### src/rtl/perip_bridge.sv
// Core data-port to peripheral bridge: one request at a time, one-hot slot decode,
// a single response pulse per accepted request, and error completion for unmapped addresses.
module perip_bridge #(
  parameter int          NSLV    = 4,
  parameter logic [3:0]  BASE_HI = 4'h1
) (
  input  logic                 clk_i,
  input  logic                 rst_n_i,
  input  logic                 req_i,
  input  logic                 we_i,
  input  logic [31:0]          addr_i,
  input  logic [31:0]          wdata_i,
  output logic                 gnt_o,
  output logic                 rvalid_o,
  output logic [31:0]          rdata_o,
  output logic                 err_o,
  output logic [NSLV-1:0]      per_wen_o,
  output logic [31:0]          per_waddr_o,
  output logic [31:0]          per_wdata_o,
  output logic [31:0]          per_raddr_o,
  input  logic [NSLV*32-1:0]   per_rdata_i
);

  typedef enum logic [2:0] {IDLE, WR, RD0, RD1, ERR} state_t;

  state_t          state;
  logic [3:0]      slot_q;
  logic            hit;
  logic [NSLV-1:0] wen_dec;
  logic [31:0]     rd_sel;

  // Extended to 5 bits so NSLV=16 compares correctly against a 4-bit slot field.
  assign hit   = (addr_i[31:28] == BASE_HI) && ({1'b0, addr_i[15:12]} < 5'(NSLV));
  assign gnt_o = rst_n_i && req_i && (state == IDLE);

  // NOTE: every always_comb output gets a default first so no latch is inferred.
  always_comb begin
    wen_dec = '0;
    rd_sel  = '0;
    for (int k = 0; k < NSLV; k++) begin
      if (addr_i[15:12] == 4'(k)) wen_dec[k] = 1'b1;
      if (slot_q == 4'(k))        rd_sel     = per_rdata_i[32*k +: 32];
    end
  end

  // NOTE: sequential state uses non-blocking assignments only, so every register
  // sees pre-edge values regardless of statement order.
  always_ff @(posedge clk_i) begin
    if (!rst_n_i) begin
      state       <= IDLE;
      slot_q      <= '0;
      rvalid_o    <= 1'b0;
      err_o       <= 1'b0;
      rdata_o     <= '0;
      per_wen_o   <= '0;
      per_waddr_o <= '0;
      per_wdata_o <= '0;
      per_raddr_o <= '0;
    end else begin
      // Response and write-enable are single-cycle pulses unless re-armed below.
      rvalid_o  <= 1'b0;
      err_o     <= 1'b0;
      per_wen_o <= '0;
      case (state)
        IDLE: begin
          if (req_i) begin
            slot_q <= addr_i[15:12];
            if (!hit) begin
              state    <= ERR;
              rvalid_o <= 1'b1;
              err_o    <= 1'b1;
              rdata_o  <= '0;
            end else if (we_i) begin
              state       <= WR;
              per_wen_o   <= wen_dec;
              per_waddr_o <= addr_i;
              per_wdata_o <= wdata_i;
              rvalid_o    <= 1'b1;
            end else begin
              state       <= RD0;
              per_raddr_o <= addr_i;
            end
          end
        end
        RD0: begin
          rdata_o  <= rd_sel;
          rvalid_o <= 1'b1;
          state    <= RD1;
        end
        WR, RD1, ERR: state <= IDLE;
        default:      state <= IDLE;
      endcase
    end
  end

endmodule

### config.mk
export PLATFORM = ihp-sg13g2
export DESIGN_NAME = perip_bridge
export DESIGN_NICKNAME = d
export VERILOG_FILES = /design/src/rtl/perip_bridge.sv
export SDC_FILE = /design/constraint.sdc
export NUM_CORES = 1
export LEC_CHECK = 0
export BUFFER_PORTS_ARGS = -buffer_cell sg13g2_buf_2
export CAP_MARGIN = 15
export CORE_UTILIZATION = 30
export DETAILED_ROUTE_END_ITERATION = 16
export HOLD_SLACK_MARGIN = 0.08
export PLACE_DENSITY_LB_ADDON = 0.05
export SLEW_MARGIN = 20
export SYNTH_ARGS = -nofsm -noshare
export SYNTH_HDL_FRONTEND = slang
export SYNTH_SLANG_ARGS = --single-unit
export TNS_END_PERCENT = 10
### constraint.sdc
create_clock -name clk_i -period 1.8 [get_ports clk_i]
set_input_delay 0.09 -clock clk_i [delete_from_list [all_inputs] [get_ports clk_i]]
set_output_delay 0.09 -clock clk_i [all_outputs]
set_load 0.03 [all_outputs]
==> results of run 1 <==
==> cell usage in the layout, fill, tap and decap left out, types with 2 or more instances in the layout <==
cell type and n:
dlygate4sd3_1 197, buf_2 339, o21ai_1 54, a21oi_1 69, inv_4 3, a22oi_1 64
nand3_1 55, and2_1 16, nor2b_1 4, dfrbpq_1 141, nand2_1 93, buf_8 34
tiehi 141, and2_2 2, inv_1 17, nor4_2 5, buf_4 4, a21o_1 32
buf_1 72, buf_16 16, mux2_1 2, nor2_2 2, nor2_1 5
==> per-stage QoR <==
step / total power [mW] / cells / hold slack (ps)
floorplan: 4.49 / 758 / 144
global placement: 4.69 / 1114 / 261
detailed placement: 4.69 / 1114 / 263
CTS: 8.83 / 1374 / 103
global route: 9.06 / 1377 / 123
finish: 8.78 / 1377 / 127
==> final cells by class <==
| type | instances | area, um2 | area share, % |
|---|---|---|---|
| Tie cell | 141 | 1020 | 5.02 |
| Timing Repair Buffer | 614 | 6910 | 33.9 |
| Clock inverter | 13 | 70.8 | 0.347 |
| Clock buffer | 49 | 1500 | 7.39 |
| Multi-Input combinational cell | 411 | 3890 | 19.1 |
| Inverter | 8 | 61.7 | 0.303 |
| Sequential cell | 141 | 6910 | 33.9 |
==> cell families after synthesis <==
kind of cell           share of synthesized area [%]
DFF                                             59.3
and+or+nand+nor                                 13.7
other                                         0.0623
buffers and inverters                           7.47
muxes                                          0.311
AOI/OAI and AO/OA                               19.1
==> state kept, by name, indices dropped and copies added (netlist names) <==
name / flops
state: 3
per_wdata_o: 32
rdata_o: 32
err_o: 1
rvalid_o: 1
per_wen_o: 4
per_raddr_o: 32
per_waddr_o: 32
slot_q: 4
==> worst paths after layout <==
path | from | endpoint | cells past startpoint
hold / removal | addr_i[28] | state[0]$_SDFFE_PN0P_ | 5
setup / recovery | addr_i[30] | per_wen_o[2]$_SDFF_PN0_ | 9
setup reg to reg | slot_q[1]$_SDFFE_PN0P_ | rdata_o[16]$_SDFFE_PN0P_ | 7
hold reg to reg | per_waddr_o[15]$_SDFFE_PN0P_ | per_waddr_o[15]$_SDFFE_PN0P_ | 1
==> repair_timing <==
action	4_1_cts	5_1_grt
hold endpoints to repair	128	0
setup buffers	0	3
resized for setup	0	7
hold buffers	198	0
endpoints found under the setup margin	0	57
==> routing by layer <==
layer / share of wire, % / global-route usage [%]
Metal5: 0 / 0
Metal2: 50 / 21.4
Metal3: 47 / 15.0
Metal4: 2.9 / 0.299
==> report_power, final <==
part,switching (mW),internal (mW),total [mW]
clock,1.13,2.65,3.79
sequential,0.00588,4.26,4.27
combinational,0.276,0.449,0.725
==> cells in the mapped netlist, drive strengths merged <==
cell type / count / area (um2)
inv: 8 / 61.7
buf: 57 / 809
nand3b: 1 / 12.7
tiehi: 1 / 7.26
a21o: 32 / 406
nand2: 94 / 682
mux2: 2 / 36.3
nor4: 6 / 109
and2: 18 / 165
dfrbpq: 141 / 6910
a21oi: 70 / 640
and3: 1 / 12.7
nand3: 55 / 499
or2: 1 / 9.07
nor2b: 4 / 36.3
a22oi: 64 / 694
nor2: 7 / 58.1
nand2b: 1 / 9.07
nor3: 1 / 9.07
o21ai: 54 / 490
==> critical path: stages <==
cell and delay [ps]:
dlygate4sd3_1 360, buf_2 80, nor4_2 140, dlygate4sd3_1 400
and2_2 150, and3_2 190, nand2_2 90, nor4_2 100
dlygate4sd3_1 400
==> impl_metrics.yaml, run 1 <==
setup_path:
  worstSetupEndpointType: "register"
  reg2reg_setup_slack_ps: 40
  critPathLaunchType: "primary input"
  required_ps: 2050
  crit_type: "primary input to register"
  path_max_fanout: 7
  arrival_ps: 2020
timing:
  rsz0062_at_grt: "true"
  drv_fanout: 1
  finalCriticalPeriod_ps: 1780
  tightest_slew_ps: 489
  min_period_over_period_pct: 98.6
  skew_ps: 3.22
  hold_viol_final: 0
  setup_viol: 0
  finalWorstSetupSlack_ps: 24.7
  report.final.slew_viol_count: 0
  finalSetupTns_ps: 0
  slew_headroom_pct: 80.5
  fmax_mhz: 563
power:
  powerDensity_mw_per_mm2: 431
  ir_drop_mv: 5.48
  p_leak_nw: 1280
route:
  detail_route.wl_per_cell_um: 27.1
  avgViaCountPerCell: 5.16
  route.metal4.wl_um: 1070
  first_pass_iters: 4
  vias: 7110
  drcViolationCount: 0
  drt_iter0_markers: 464
  drt-metal2-wl_um: 18700
  routed_wl_um: 37300
  antenna_left: 0
  wl_metal3_um: 17600
layout:
  layout.nets: 1562
  drive_gt1_share_pct: 29.7
  syn2layout_area_growth_pct: 74.7
  nFillCells: 2051
  final_core_util_pct: 53.7
  antenna_cells: 0
  fin_area_mm2: 0.0204
flow_run:
  drv_cap: 0
global_route:
  grt_usage_pct: 9.01
  grt_antenna_before_repair: 0
  grt_pass1_wl_um: 55300
  grt_max_degree: 17
  grt_pass1_vias: 7511
  overflow: 0
die:
  row_count: 51
  start_util_pct: 30.7
  die_h_um: 232
  taps: 0
  num_io_pins: 331
  design.core.area_mm2: 0.0379
  dieArea_mm2: 0.0539
  chipWidth_um: 232
clocking:
  cts_sinks: 141
  cts_buffer_depth: 3
  cts-root-buf: "buf_8"
  cts.clk_slew.worst_paths_ps: 30
  cts_tree: "done"
  insertion_delay_ps: 370
  numCtsBuffers: 49
  htreeDepth: 5
logic_synthesis:
  ys_warn_count: 1
  ys_seq_elements: 141
  synth_area_mm2: 0.0117
  syn_area_per_cell_um2: 18.9
  synth_cells: 618
  ys_types: 30
  synth-seq-area-share_pct: 59.3
run_status:
  violations: "fanout limit"
  status: "complete, but fails checks"
placement:
  post-dp-hpwl_um: 26400
  dp_slack_ps: 316
  numPortBuffers: 330
  placed_cell_area_mm2: 0.0155
  gp_congestion: 0.580
min_path:
  hold_class: "primary input to register"
No activity file was read; power rests on OpenSTA's default activity.
==> run 2: changes to the inputs <==
Settings changed: CORE_UTILIZATION 30 to 25.
==> impl_metrics.yaml, run 2 (synthesis results as in run 1) <==
timing:
  rsz0062_at_grt: "false"
  tightest_slew_ps: 380
  finalWorstSetupSlack_ps: 127
  finalSetupTns_ps: 0
  fmax_mhz: 598
  slew_headroom_pct: 84.8
  setup_viol: 0
  min_period_over_period_pct: 92.9
  report.final.slew_viol_count: 0
  skew_ps: 3.41
  finalCriticalPeriod_ps: 1670
  hold_viol_final: 0
  drv_fanout: 1
layout:
  regArea_mm2: 0.00691
  drive_gt1_share_pct: 29.4
  antenna_cells: 0
  layout.nets: 1561
  nFillCells: 2734
  multiInputGateArea_mm2: 0.00388
  syn2layout_area_growth_pct: 74.3
  layout_common_cells: "buf_2, dlygate4sd3_1, dfrbpq_1, tiehi, nand2_1"
  layout_commonest_cell: "buf_2"
setup_path:
  worstSetupEndpointType: "register"
  crit_chain: "nor3_1 > and2_2 > buf_2 > buf_1 > a22oi_1 > dlygate4sd3_1 > a21oi_1 > a21o_1"
  critPathLaunchType: "register"
  arrival_ps: 1920
  cpPeakStageDelay_ps: 400
  crit_type: "register to register"
  required_ps: 2050
  path_max_fanout: 8
  cp_slowest_cell: "dlygate4sd3_1"
placement:
  gp_congestion: 0.542
  post-dp-hpwl_um: 27800
  dp_slack_ps: 264
  numPortBuffers: 330
clocking:
  cts_sinks: 141
  cts-root-buf: "buf_8"
  cts_tree: "done"
  cts_buffer_depth: 3
  numCtsBuffers: 49
  cts.clk_slew.worst_paths_ps: 30
  htreeDepth: 5
  insertion_delay_ps: 370
global_route:
  grt_pass1_vias: 7439
  grt_antenna_before_repair: 0
  grt_usage_pct: 7.53
  overflow: 0
  grt_max_degree: 17
  grt_pass1_wl_um: 53900
die:
  start_util_pct: 25.6
  chipWidth_um: 251
  die_h_um: 251
  design.core.area_mm2: 0.0456
  row_count: 56
  taps: 0
  dieArea_mm2: 0.0630
  num_io_pins: 331
route:
  routed_wl_um: 37000
  detail_route.wl_per_cell_um: 26.9
  drt-metal2-wl_um: 17900
  first_pass_iters: 4
  wl_metal3_um: 18700
  antenna_left: 0
  vias: 6897
  avgViaCountPerCell: 5.01
  route.metal4.wl_um: 443
  drt_iter0_markers: 303
  drcViolationCount: 0
power:
  ir_drop_mv: 6.91
  powerDensity_mw_per_mm2: 432
  p_leak_nw: 1750
flow_run:
  drv_cap: 0
run_status:
  status: "complete, but fails checks"
  violations: "fanout limit"
min_path:
  hold_class: "primary input to register"
-- run 2: cell count changes in the layout (fill, tap and decap cells not counted), sizes merged --
cell / previous run / this run
dlygate4sd2: 1 / 0
buf: 465 / 466
dlygate4sd3: 197 / 196
-- run 2: final cells by class --
class,count,area share (%)
Clock buffer,49,7.40
Clock inverter,13,0.348
Inverter,8,0.304
Multi-Input combinational cell,411,19.1
Sequential cell,141,34.0
Tie cell,141,5.04
Timing Repair Buffer,613,33.8
-- run 2: metrics by stage --
step,cells,instance area [um2],hold WS (ps),power [mW],util (%)
after floorplan,758,12700,144,4.49,-
after global placement,1117,15500,265,4.69,34.0
after detailed placement,1117,15500,266,4.69,34.0
after CTS,1375,20300,144,8.86,44.5
after global routing,1376,20300,157,9.09,44.5
final,1376,20300,169,8.78,44.5
-- run 2: repair_timing --
action | 4_1_cts | 5_1_grt
setup buffers | 0 | 1
setup endpoints to repair | 0 | 12
hold endpoints to repair | 130 | 0
hold buffers | 196 | 0
gates resized for setup | 0 | 2
-- run 2: power by group --
part           switching [mW]  internal (mW)
logic                   0.260          0.449
registers             0.00618           4.26
clock network            1.15           2.65
total                    1.42           7.36
-- run 2: path summary, 6_finish.rpt --
check | startpoint | end | slack, ps | cells past startpoint
worst max-delay path | slot_q[3]$_SDFFE_PN0P_ | rdata_o[2]$_SDFFE_PN0P_ | 130 | 8
worst min register to register | per_waddr_o[31]$_SDFFE_PN0P_ | per_waddr_o[31]$_SDFFE_PN0P_ | 270 | 1
worst max register to register | slot_q[3]$_SDFFE_PN0P_ | rdata_o[2]$_SDFFE_PN0P_ | 130 | 8
worst min-delay path | addr_i[30] | state[1]$_SDFFE_PN0P_ | 170 | 6
-- run 2: routing by layer --
layer   global-route usage, %  share of wire [%]
Metal2                   16.9                 48
Metal3                   13.4                 50
Metal4                 0.0344                1.2
Metal5                      0               0.13
-- run 2: critical path: cells and delay by family, from the launching register on --
family,cells,cell delay (ps)
flip-flops,1,220
AO/OA/AOI/OAI,3,280
buffers and inverters,3,710
AND/OR/NAND/NOR,2,350
==> run 3: changes to the inputs <==
Settings changed: CORE_UTILIZATION 25 to 40.
==> impl_metrics.yaml, run 3 (synthesis results as in run 1) <==
run_status:
  status: "complete, but fails checks"
  violations: "fanout limit"
setup_path:
  crit_type: "register to register"
  required_ps: 2050
  arrival_ps: 2020
  crit_buf_inv: 4
  reg2reg_setup_slack_ps: 40
  critPathLaunch: "slot_q[3]$_SDFFE_PN0P_"
  crit_chain: "nor4_2 > buf_2 > buf_1 > a22oi_1 > dlygate4sd3_1 > a21oi_1 > dlygate4sd3_1 > a21o_1"
  cpPeakStageDelay_ps: 410
  reg2reg_to: "rdata_o[25]$_SDFFE_PN0P_"
  path_max_fanout: 5
  crit_family: "buffers and inverters"
  worstSetupEndpointType: "register"
  cp_slowest_cell: "dlygate4sd3_1"
  critPathMostFrequentCell: "dlygate4sd3_1"
  regToRegStartpoint: "slot_q[3]$_SDFFE_PN0P_"
  critPathLaunchType: "register"
  worst-r2r-cell-count: 8
clocking:
  htreeDepth: 5
  cts_buffer_depth: 3
  cts.clk_slew.worst_paths_ps: 30
  numCtsBuffers: 49
  cts-root-buf: "buf_8"
  cts_sinks: 141
  insertion_delay_ps: 370
  cts_tree: "done"
power:
  clock_power_share_pct: 43.1
  comb_power_share_pct: 8.2
  p_leak_nw: 697
  p_seq_share_pct: 48.8
  powerDensity_mw_per_mm2: 431
  power_mw: 8.75
  p_int_mw: 7.35
  ir_drop_mv: 14.4
  p_sw_mw: 1.40
  p_sw_share_pct: 16.0
placement:
  place_inst: 1119
  numPortBuffers: 330
  gp_congestion: 0.566
  post-dp-hpwl_um: 25400
  placed_cell_area_mm2: 0.0155
  dp_slack_ps: 361
timing:
  drv_fanout: 1
  setup_viol: 0
  fmax_mhz: 567
  finalCriticalPeriod_ps: 1760
  tightest_slew_ps: 446
  report.final.slew_viol_count: 0
  slew_headroom_pct: 82.2
  min_period_over_period_pct: 98.0
  hold_viol_final: 0
  skew_ps: 3.79
  finalWorstSetupSlack_ps: 36.7
  worst_hold_slack_ps: 109
  finalSetupTns_ps: 0
route:
  avgViaCountPerCell: 5.30
  routed_wl_um: 37600
  drcViolationCount: 0
  first_pass_iters: 5
  drt_iter0_markers: 374
  vias: 7313
  antenna_left: 0
  detail_route.wl_per_cell_um: 27.3
flow_run:
  drv_cap: 0
layout:
  syn2layout_area_growth_pct: 74.1
  final_core_util_pct: 71.6
  antenna_cells: 0
  fin_area_mm2: 0.0203
  layout_common_cells: "buf_2, dlygate4sd3_1, dfrbpq_1, tiehi, nand2_1"
  layout_commonest_cell: "buf_2"
  layout.nets: 1565
  nFillCells: 1240
  drive_gt1_share_pct: 29.6
  stdcell_count: 1380
min_path:
  whs_path_depth: 5
  hold_class: "primary input to register"
  min-delay-start: "addr_i[30]"
  worst_hold_path.endpoint: "state[0]$_SDFFE_PN0P_"
global_route:
  grt_pass1_wl_um: 55300
  grt_usage_pct: 11.6
  overflow: 0
  grt_antenna_before_repair: 0
  grt_max_degree: 17
  grt_pass1_vias: 7730
die:
  die_h_um: 206
  row_count: 44
  start_util_pct: 41.1
  num_io_pins: 331
  chipWidth_um: 206
  dieArea_mm2: 0.0423
  taps: 0
  design.core.area_mm2: 0.0283
-- run 3: area by class of cell --
type	count	area, um2	share of cell area, %
Multi-Input combinational cell	411	3880	19.1
Clock buffer	49	1500	7.41
Tie cell	141	1020	5.04
Timing Repair Buffer	617	6850	33.7
Inverter	8	61.7	0.304
Clock inverter	13	70.8	0.349
Sequential cell	141	6910	34.0
-- run 3: worst reg2reg max path: stages, from the launching register on --
cell	delay [ps]
dfrbpq_1	220
nor4_2	150
buf_2	140
buf_1	110
a22oi_1	100
dlygate4sd3_1	400
a21oi_1	60
dlygate4sd3_1	410
a21o_1	70
-- run 3: power groups by stage --
stage	Combinational (mW)	Sequential (mW)	Clock (mW)
floorplan	0.185	4.31	0
global placement	0.371	4.30	0
detailed placement	0.372	4.30	0
CTS	0.661	4.27	3.83
global route	0.760	4.27	3.96
finish	0.714	4.27	3.77
-- run 3: repair_timing --
item | in CTS | in global routing
gates resized for setup | 0 | 8
setup buffers | 0 | 7
setup endpoints to repair | 0 | 24
hold buffers | 193 | 0
hold endpoints to repair | 135 | 0
-- run 3: layer usage --
layer	global-route usage, %	routed length [um]
Metal2	27.0	17900
Metal3	19.4	18000
Metal4	0.535	1620
Metal5	0.00833	113
-- run 3: worst max path at each step --
| stage | to | slack, ps | cells past startpoint |
|---|---|---|---|
| after floorplan | rdata_o[0]$_SDFFE_PN0P_ | 780 | 6 |
| after detailed placement | per_raddr_o[10]$_SDFFE_PN0P_ | 360 | 8 |
| after global placement | per_wdata_o[22]$_SDFFE_PN0P_ | 440 | 8 |
| after CTS | rdata_o[24]$_SDFFE_PN0P_ | 40 | 7 |
| final | rdata_o[25]$_SDFFE_PN0P_ | 40 | 8 |
| after global routing | rdata_o[25]$_SDFFE_PN0P_ | -70 | 8 |
